**src/rtl/capture_sequencer.sv**
```systemverilog
// Two-key capture sequencer: key0 arms, key2 captures the switch value, and an
// armed window that expires without a capture is counted as a timeout.
module capture_sequencer #(
  parameter int unsigned TIMEOUT_CYCLES = 100000000
) (
  input  logic        clk100_i,
  input  logic        rstn_i,
  input  logic        clr_i,
  input  logic        key0_pressed_i,
  input  logic        key2_pressed_i,
  input  logic [9:0]  sw_i,
  output logic [9:0]  data_o,
  output logic [15:0] count_o,
  output logic [7:0]  err_cnt_o,
  output logic [1:0]  state_o,
  output logic        load_o,
  output logic        timeout_o
);

  typedef enum logic [1:0] {
    IDLE    = 2'd0,
    ARMED   = 2'd1,
    CAPTURE = 2'd2,
    TIMEOUT = 2'd3
  } state_e;

  localparam logic [26:0] TIMER_LAST = 27'(TIMEOUT_CYCLES - 32'd1);

  state_e      state_q, state_d;
  logic [26:0] timer_q, timer_d;
  logic        key0_prev_q, key0_prev_d;
  logic        key2_prev_q, key2_prev_d;
  logic [9:0]  data_q, data_d;
  logic [15:0] count_q, count_d;
  logic [7:0]  err_q, err_d;
  logic        load_q, load_d;
  logic        timeout_q, timeout_d;

  logic        key0_rise_s;
  logic        key2_rise_s;
  logic        arm_ok_s;
  logic        capture_ok_s;

  assign key0_rise_s  = key0_pressed_i & ~key0_prev_q;
  assign key2_rise_s  = key2_pressed_i & ~key2_prev_q;
  // A rise only counts when the other key is not held at the same time.
  assign arm_ok_s     = key0_rise_s & ~key2_pressed_i;
  assign capture_ok_s = key2_rise_s & ~key0_pressed_i;

  // Next-state and next-output computation for the sequencer.
  always_comb begin
    state_d     = state_q;
    timer_d     = timer_q;
    data_d      = data_q;
    count_d     = count_q;
    err_d       = err_q;
    load_d      = 1'b0;
    key0_prev_d = key0_pressed_i;
    key2_prev_d = key2_pressed_i;

    if (clr_i) begin
      state_d = IDLE;
      timer_d = 27'd0;
      data_d  = 10'd0;
      count_d = 16'd0;
      err_d   = 8'd0;
    end else begin
      case (state_q)
        IDLE: begin
          if (arm_ok_s) begin
            state_d = ARMED;
            timer_d = 27'd0;
          end else begin
            state_d = IDLE;
          end
        end
        ARMED: begin
          timer_d = timer_q + 27'd1;
          // Capture beats both re-arm and timeout when they coincide.
          if (capture_ok_s) begin
            state_d = CAPTURE;
          end else if (key0_rise_s) begin
            timer_d = 27'd0;
          end else if (timer_q == TIMER_LAST) begin
            state_d = TIMEOUT;
            if (err_q != 8'hFF) begin
              err_d = err_q + 8'd1;
            end else begin
              err_d = err_q;
            end
          end else begin
            state_d = ARMED;
          end
        end
        CAPTURE: begin
          state_d = IDLE;
          data_d  = sw_i;
          count_d = count_q + 16'd1;
          load_d  = 1'b1;
        end
        TIMEOUT: begin
          if (arm_ok_s) begin
            state_d = ARMED;
            timer_d = 27'd0;
          end else begin
            state_d = TIMEOUT;
          end
        end
        default: begin
          state_d = IDLE;
          timer_d = 27'd0;
        end
      endcase
    end

    timeout_d = (state_d == TIMEOUT);
  end

  // State and output registers with asynchronous reset.
  always_ff @(posedge clk100_i or negedge rstn_i) begin
    if (!rstn_i) begin
      state_q     <= IDLE;
      timer_q     <= 27'd0;
      key0_prev_q <= 1'b0;
      key2_prev_q <= 1'b0;
      data_q      <= 10'd0;
      count_q     <= 16'd0;
      err_q       <= 8'd0;
      load_q      <= 1'b0;
      timeout_q   <= 1'b0;
    end else begin
      state_q     <= state_d;
      timer_q     <= timer_d;
      key0_prev_q <= key0_prev_d;
      key2_prev_q <= key2_prev_d;
      data_q      <= data_d;
      count_q     <= count_d;
      err_q       <= err_d;
      load_q      <= load_d;
      timeout_q   <= timeout_d;
    end
  end

  assign data_o    = data_q;
  assign count_o   = count_q;
  assign err_cnt_o = err_q;
  assign state_o   = state_q;
  assign load_o    = load_q;
  assign timeout_o = timeout_q;

endmodule

```
**config.mk**
```make
export PLATFORM = ihp-sg13g2
export DESIGN_NAME = capture_sequencer
export DESIGN_NICKNAME = d
export VERILOG_FILES = /design/src/rtl/capture_sequencer.sv
export SDC_FILE = /design/constraint.sdc
export NUM_CORES = 1
export LEC_CHECK = 0
export BUFFER_PORTS_ARGS = -buffer_cell sg13g2_buf_2
export CORE_MARGIN = 18
export CORE_UTILIZATION = 42
export CTS_BUF_LIST = sg13g2_buf_4 sg13g2_buf_8
export CTS_CLUSTER_DIAMETER = 100
export DETAILED_ROUTE_END_ITERATION = 6
export HOLD_SLACK_MARGIN = 0.03
export PLACE_DENSITY = 0.71
export SLEW_MARGIN = 5
export SYNTH_ARGS = -nofsm -noshare
export SYNTH_HDL_FRONTEND = slang
export SYNTH_SLANG_ARGS = --single-unit
```
**constraint.sdc**
```tcl
create_clock -name clk100_i -period 1.4 [get_ports clk100_i]
set_input_delay 0.14 -clock clk100_i [delete_from_list [all_inputs] [get_ports clk100_i]]
set_output_delay 0.14 -clock clk100_i [all_outputs]
set_load 0.02 [all_outputs]
```
**ihp-sg13g2_excerpts/config.mk**
```make
# Excerpt of ihp-sg13g2/config.mk
# The design's config.mk overrides what is set with ?=.
export DONT_USE_CELLS += \
sg13g2_lgcp_1 \
sg13g2_sighold \
sg13g2_slgcp_1 \
sg13g2_dfrbp_2
export MIN_ROUTING_LAYER    ?= Metal2
export MAX_ROUTING_LAYER    ?= Metal5
```
**ihp-sg13g2_excerpts/tech.lef**
```lef
# Excerpt of ihp-sg13g2/lef/sg13g2_tech.lef
LAYER Metal2
  TYPE ROUTING ;
  DIRECTION VERTICAL ;
  PITCH 0.48 ;
  WIDTH 0.20 ;
END Metal2
LAYER Metal3
  TYPE ROUTING ;
  DIRECTION HORIZONTAL ;
  PITCH 0.42 ;
  WIDTH 0.20 ;
END Metal3
LAYER Metal4
  TYPE ROUTING ;
  DIRECTION VERTICAL ;
  PITCH 0.48 ;
  WIDTH 0.20 ;
END Metal4
LAYER Metal5
  TYPE ROUTING ;
  DIRECTION HORIZONTAL ;
  PITCH 0.42 ;
  WIDTH 0.20 ;
END Metal5
# Excerpt of ihp-sg13g2/lef/sg13g2_stdcell.lef
SITE CoreSite
  CLASS CORE ;
  SIZE 0.48 BY 3.78 ;
END CoreSite
```
**ihp-sg13g2_excerpts/setRC.tcl**
```tcl
# Excerpt of ihp-sg13g2/setRC.tcl
# kohm/um and pF/um, for estimates until the routed wires are extracted.
set_layer_rc -layer Metal2 -resistance 2.53519E-03 -capacitance 1.69121E-04
set_layer_rc -layer Metal3 -resistance 1.54329E-03 -capacitance 1.82832E-04
set_layer_rc -layer Metal4 -resistance 6.31424E-04 -capacitance 1.66454E-04
set_layer_rc -layer Metal5 -resistance 6.84051E-04 -capacitance 8.57431E-05
set_wire_rc -signal -resistance 2.07259E-03 -capacitance 1.73072E-04
set_wire_rc -clock -resistance 2.48603E-03 -capacitance 1.44812E-04
```
**ihp-sg13g2_excerpts/cells.lib**
```liberty
/* Excerpt of the cell library that the flow read, with its values unchanged. Cells: for some kinds
   of gate, the type with the most instances after synthesis. Some cells of the worst setup path
   after synthesis are included. Some of that path's arcs have their delay table, in full.
   Everything else is left out. */
/* ihp-sg13g2/lib/sg13g2_stdcell_typ_1p20V_25C.lib */
library (sg13g2_stdcell_typ_1p20V_25C) {
  delay_model : table_lookup;
  capacitive_load_unit (1,pf);
  leakage_power_unit : "1pW";
  time_unit : "1ns";
  voltage_unit : "1V";
  input_threshold_pct_fall : 50;
  input_threshold_pct_rise : 50;
  nom_temperature : 25;
  nom_voltage : 1.2;
  output_threshold_pct_fall : 50;
  output_threshold_pct_rise : 50;
  slew_lower_threshold_pct_fall : 20;
  slew_lower_threshold_pct_rise : 20;
  slew_upper_threshold_pct_fall : 80;
  slew_upper_threshold_pct_rise : 80;
  operating_conditions (sg13g2_stdcell_typ_1p20V_25C) {
    process : 1;
    temperature : 25;
    voltage : 1.2;
  }
  lu_table_template (TIMING_DELAY_7x7ds1) {
    variable_1 : input_net_transition;
    variable_2 : total_output_net_capacitance;
  }
  cell (sg13g2_dfrbpq_1) {
    area : 48.9888;
    cell_leakage_power : 510.516;
    pin (Q) {
      direction : "output";
      function : "IQ";
      timing () {
        related_pin : "CLK";
        timing_sense : non_unate;
        timing_type : rising_edge;
        cell_rise (TIMING_DELAY_7x7ds1) {
          index_1 ("0.0186, 0.0966, 0.174, 0.3294, 0.6408, 1.263, 2.5074");
          index_2 ("0.001, 0.0234, 0.039, 0.0648, 0.108, 0.18, 0.3");
          values ( \
            "0.156312, 0.221556, 0.264872, 0.336742, 0.456284, 0.655461, 0.98727", \
            "0.193883, 0.259702, 0.303134, 0.374646, 0.494267, 0.693571, 1.02603", \
            "0.219552, 0.28525, 0.328671, 0.400172, 0.519756, 0.718981, 1.05283", \
            "0.258003, 0.323679, 0.367198, 0.438686, 0.558207, 0.75734, 1.0894", \
            "0.313349, 0.378983, 0.422406, 0.494019, 0.613563, 0.812697, 1.14462", \
            "0.389671, 0.455303, 0.498808, 0.570266, 0.689911, 0.889149, 1.22102", \
            "0.492522, 0.55849, 0.601935, 0.673454, 0.793027, 0.992345, 1.32417" \
          );
        }
      }
    }
    pin (CLK) {
      direction : "input";
      capacitance : 0.00276968;
    }
    pin (D) {
      direction : "input";
      capacitance : 0.00141962;
    }
    pin (RESET_B) {
      direction : "input";
      capacitance : 0.00508666;
    }
    ff (IQ,IQN) {
      clear : "RESET_B'";
      clocked_on : "CLK";
      next_state : "D";
    }
  }
  cell (sg13g2_nand2_1) {
    area : 7.2576;
    cell_leakage_power : 81.2456;
    pin (Y) {
      direction : "output";
      function : "!(A*B)";
    }
    pin (A) {
      direction : "input";
      capacitance : 0.00288593;
    }
    pin (B) {
      direction : "input";
      capacitance : 0.00297812;
    }
  }
  cell (sg13g2_nor2_1) {
    area : 7.2576;
    cell_leakage_power : 82.9235;
    pin (Y) {
      direction : "output";
      function : "!(A+B)";
    }
    pin (A) {
      direction : "input";
      capacitance : 0.00304068;
    }
    pin (B) {
      direction : "input";
      capacitance : 0.00291906;
    }
  }
  cell (sg13g2_nor2_2) {
    area : 10.8864;
    pin (Y) {
      direction : "output";
      function : "!(A+B)";
      timing () {
        related_pin : "A";
        timing_sense : negative_unate;
        timing_type : combinational;
        cell_rise (TIMING_DELAY_7x7ds1) {
          index_1 ("0.0186, 0.0966, 0.174, 0.3294, 0.6408, 1.263, 2.5074");
          index_2 ("0.001, 0.0234, 0.039, 0.0648, 0.108, 0.18, 0.3");
          values ( \
            "0.0393946, 0.106203, 0.15156, 0.226241, 0.351065, 0.55913, 0.905332", \
            "0.0627281, 0.136898, 0.183051, 0.258155, 0.383367, 0.591488, 0.938075", \
            "0.0745904, 0.16073, 0.209575, 0.286174, 0.411712, 0.620061, 0.966714", \
            "0.0886413, 0.198483, 0.254663, 0.338018, 0.468399, 0.678387, 1.02547", \
            "0.103554, 0.253653, 0.325128, 0.424193, 0.570256, 0.792368, 1.14477", \
            "0.12346, 0.326083, 0.422011, 0.551189, 0.728166, 0.984079, 1.36435", \
            "0.151259, 0.4223, 0.551574, 0.725507, 0.961217, 1.27751, 1.72753" \
          );
        }
      }
    }
    pin (A) {
      direction : "input";
      capacitance : 0.00580332;
    }
    pin (B) {
      direction : "input";
      capacitance : 0.00560432;
    }
  }
}
```
# [Use of the excerpt's cells after synthesis]
[synth_cells_by_type] cell="dfrbpq_1" n=67 total_area_um2=3282.2
[synth_cells_by_type] cell="nand2_1" n=45 total_area_um2=326.6
[synth_cells_by_type] cell="nor2_1" n=39 total_area_um2=283.0
[synth_cells_by_type] cell="nor2_2" n=2 total_area_um2=21.8
[synth_cells_by_type] cell="types not in the excerpt (28)" n=231 total_area_um2=2431.2
[synth_cells_by_type] cell="total" n=384 total_area_um2=6344.8

# [Worst setup path after synthesis, arc by arc]
# OpenSTA, ideal clock, no wires.
[synth_launch] path_type="reg2reg" launch_clock_arrival_ns=0.0000
[synth_path_arcs] cell="dfrbpq_1" pins="CLK -> Q" edges="rise -> rise" input_transition_ns=0.0000 load_pF=0.0175 cell_delay_ns=0.1953 out_arrival_ns=0.1953
[synth_path_arcs] cell="nand4_1" pins="C -> Y" edges="rise -> fall" input_transition_ns=0.0805 load_pF=0.0196 cell_delay_ns=0.2505 out_arrival_ns=0.4458
[synth_path_arcs] cell="nor2_2" pins="A -> Y" edges="fall -> rise" input_transition_ns=0.2470 load_pF=0.0206 cell_delay_ns=0.1665 out_arrival_ns=0.6123
[synth_path_arcs] cell="nand3_1" pins="A -> Y" edges="rise -> fall" input_transition_ns=0.1287 load_pF=0.0138 cell_delay_ns=0.1653 out_arrival_ns=0.7776
[synth_path_arcs] cell="nor4_1" pins="D -> Y" edges="fall -> rise" input_transition_ns=0.1483 load_pF=0.0051 cell_delay_ns=0.1589 out_arrival_ns=0.9365
[synth_path_arcs] cell="mux2_1" pins="S -> X" edges="rise -> fall" input_transition_ns=0.1613 load_pF=0.0014 cell_delay_ns=0.1910 out_arrival_ns=1.1275
[synth_capture] arrival_time_ns=1.1275 required_ns=1.2782 path_slack_ns=0.1507

==> results.json <==
{
  "status": "finished, violations left",
  "violations": "max-fanout violations",
  "yosysWarningCount": 1,
  "drcViolationCount": 0,
  "hpwl_um": 9107,
  "core_area_um2": 14810,
  "slew_viol_final": 0,
  "nNetsFinal": 515,
  "first_iter_violations": 209,
  "cp_data_arrival_time_ps": 1540,
  "p_int_mw": 3.534,
  "die_w_um": 158.9,
  "drive_gt1_share_pct": 17.22,
  "drv_fanout": 1,
  "start_util_pct": 42.86,
  "tapCellCount": 0,
  "min_period_ps": 1332,
  "startpoint": "timer_q[14]",
  "critPathRequiredTime_ps": 1610,
  "grt_max_degree": 17,
  "synth-seq-area-share_pct": 51.73,
  "num_io_pins": 53,
  "fmax_mhz": 751.0,
  "metal4WireLength_um": 153,
  "critPathLaunchType": "flop",
  "avgRoutedWirePerCell_um": 23.95,
  "final_common_cell": "dfrbpq_1",
  "p_seq_share_pct": 62.0,
  "vias_per_cell": 6.166,
  "wl_metal3_um": 5403,
  "most-common-layout-cells": "dfrbpq_1 (67), buf_2 (60), nand2_1 (45)",
  "crit_type": "flop to flop",
  "routed.top_layer": "Metal4",
  "pwr_density_cell_nw_per_um2": 540.3,
  "synth_area_per_cell_um2": 16.52,
  "period_share_pct": 95.11,
  "overflow": 0,
  "worstSkewPairLatency_ps": 330,
  "slew_headroom_pct": 88.39,
  "drtAntennaViolNets": 0,
  "ys_seq_elements": 67,
  "drtPass1Iterations": 4,
  "rrSetupSlack_ps": 70,
  "drv_cap": 0,
  "core.rowCount": 32,
  "grt_use_total_pct": 6.593,
  "antenna_found_initial": 0,
  "dr_total_vias": 3151,
  "cts.root.buffer_cell": "buf_4",
  "whs_ps": 58.38,
  "n_antenna_cell": 0,
  "fill_cells": 809,
  "cts_tree": "done",
  "tns_ps": 0,
  "area_growth_pct": 22.16,
  "finalWirelength_um": 12240,
  "clk_pin_slew_worst_paths_ps": 30,
  "swShare_pct": 15.59,
  "hold_path.class": "primary input to asynchronous set/reset pin",
  "setup_viol": 0,
  "metal2Wirelength_um": 6684,
  "cellLeakagePower_nw": 486.2,
  "power_switching_uw": 652.8,
  "fin_skew_ps": 4.450,
  "r2r_end": "err_cnt_o[5]",
  "reg2reg_from": "timer_q[14]",
  "critPathCaptureType": "flop",
  "syn_inst": 384,
  "rr_worst_depth": 6,
  "htree_levels": 4,
  "numCtsBuffers": 17,
  "ir_worst_vdd_v": 0.007848,
  "grt_pass1_wl_um": 19790,
  "power_frac_comb_pct": 3.4,
  "cp_max_fo": 7,
  "die_h_um": 158.9,
  "hold_viol": 0,
  "cts.sinks": 67,
  "grt_pass1_vias": 3096,
  "synth_cell_types": 32,
  "io_buffers": 52,
  "gp_congestion": 0.5113,
  "rsz0062_at_grt": "yes",
  "clock_path_buffers": 2,
  "syn-cell-area_um2": 6345,
  "worst_slew_pin_slew_ps": 291.1,
  "pwr-share-clk_pct": 34.7,
  "die_area_um2": 25250,
  "synth_nets": 399
}
## critical path, cell delays in order, from the launching register on
cell      delay, ps
dfrbpq_1        230
and4_2          220
and2_1          110
nand4_1         110
buf_2           130
nor4_1          200
mux2_1          210
## sequential cells by signal, indices dropped and copies added, names as in the netlist
signal / count
timer_q: 27
count_o: 16
data_o: 10
err_cnt_o: 8
state_o: 2
key0_prev_q: 1
key2_prev_q: 1
load_o: 1
timeout_o: 1
## cells by family (layout without fill, tap and decap cells)
group / count (synthesis) / in the layout / synth area share (%)
AO/OA/AOI/OAI: 62 / 62 / 9.492
flip-flops: 67 / 67 / 51.73
multiplexers: 8 / 8 / 2.288
AND/OR/NAND/NOR: 199 / 199 / 28.94
buffers and inverters: 27 / 154 / 2.745
XOR/XNOR: 21 / 21 / 4.804
## power groups by stage
| stage | logic, mW | registers, mW | clock network (mW) |
|---|---|---|---|
| 4_1_cts | 0.141 | 2.59 | 1.48 |
| 3_3_place_gp | 0.117 | 2.62 | 0 |
| 5_1_grt | 0.156 | 2.59 | 1.57 |
| 2_1_floorplan | 0.0467 | 2.62 | 0 |
| 3_5_place_dp | 0.120 | 2.62 | 0 |
| 6_report | 0.141 | 2.59 | 1.45 |
## final cells by class
type | count | area (um2) | area share (%)
Timing Repair Buffer | 111 | 1031 | 13.30
Clock buffer | 17 | 391.9 | 5.056
Sequential cell | 67 | 3282 | 42.35
Clock inverter | 13 | 70.76 | 0.9129
Multi-Input combinational cell | 290 | 2905 | 37.48
Inverter | 13 | 70.76 | 0.9129
## worst max path at each step
| stage | slack, ps | end | depth (start not counted) |
|---|---|---|---|
| 6_report | 70 | err_cnt_o[5] | 6 |
| 3_3_place_gp | 90 | state_o[1] | 6 |
| 3_5_place_dp | 50 | err_cnt_o[3] | 5 |
| 2_1_floorplan | 150 | err_cnt_o[3] | 5 |
| 4_1_cts | 50 | err_cnt_o[5] | 6 |
| 5_1_grt | -30 | err_cnt_o[5] | 6 |
## metrics by stage
step | util, % | power [mW] | std cells | cell area, um2 | worst slack [ps]
after detailed placement | 47.59 | 2.741 | 466 | 7045 | 45.54
after CTS | 52.03 | 4.213 | 508 | 7704 | 49.26
after global routing | 52.35 | 4.322 | 511 | 7751 | -29.00
after floorplan | - | 2.671 | 384 | 6345 | 150.7
after global placement | 47.59 | 2.739 | 466 | 7045 | 94.28
final | 52.35 | 4.188 | 511 | 7751 | 68.44
## cell usage after synthesis (all sizes together)
cell    instances  area share (%)
and3            2            0.40
inv            13             1.1
nand3          18             2.6
nor3            9             1.4
xnor2          11             2.5
a221oi          2            0.46
nor2           41             4.8
dfrbpq         67              52
mux2            8             2.3
and2           17             2.4
or4             4            0.92
a21o            5             1.0
nand2b          5            0.80
buf            14             1.6
nor2b          11             1.6
nand2          45             5.1
nand4          22             3.8
or2             1            0.14
and4            6             1.4
nand3b          4            0.80
a22oi           3            0.51
nor4            6             1.2
o21ai          20             2.9
or3             8             1.6
a21oi          32             4.7
xor2           10             2.3
## metal layers
metal	global-route usage [%]	up-vias
Metal1	-	1637
Metal2	17.10	1461
Metal3	10.13	53
Metal4	0	0
Metal5	0	-
## what timing repair did
action | 4_1_cts | 5_1_grt
endpoints found under the hold margin | 13 | 0
hold buffers | 12 | 0
endpoints found under the setup margin | 0 | 22
gates resized for setup | 0 | 6
setup buffers | 0 | 3
Power figures use the tool's default switching activity.
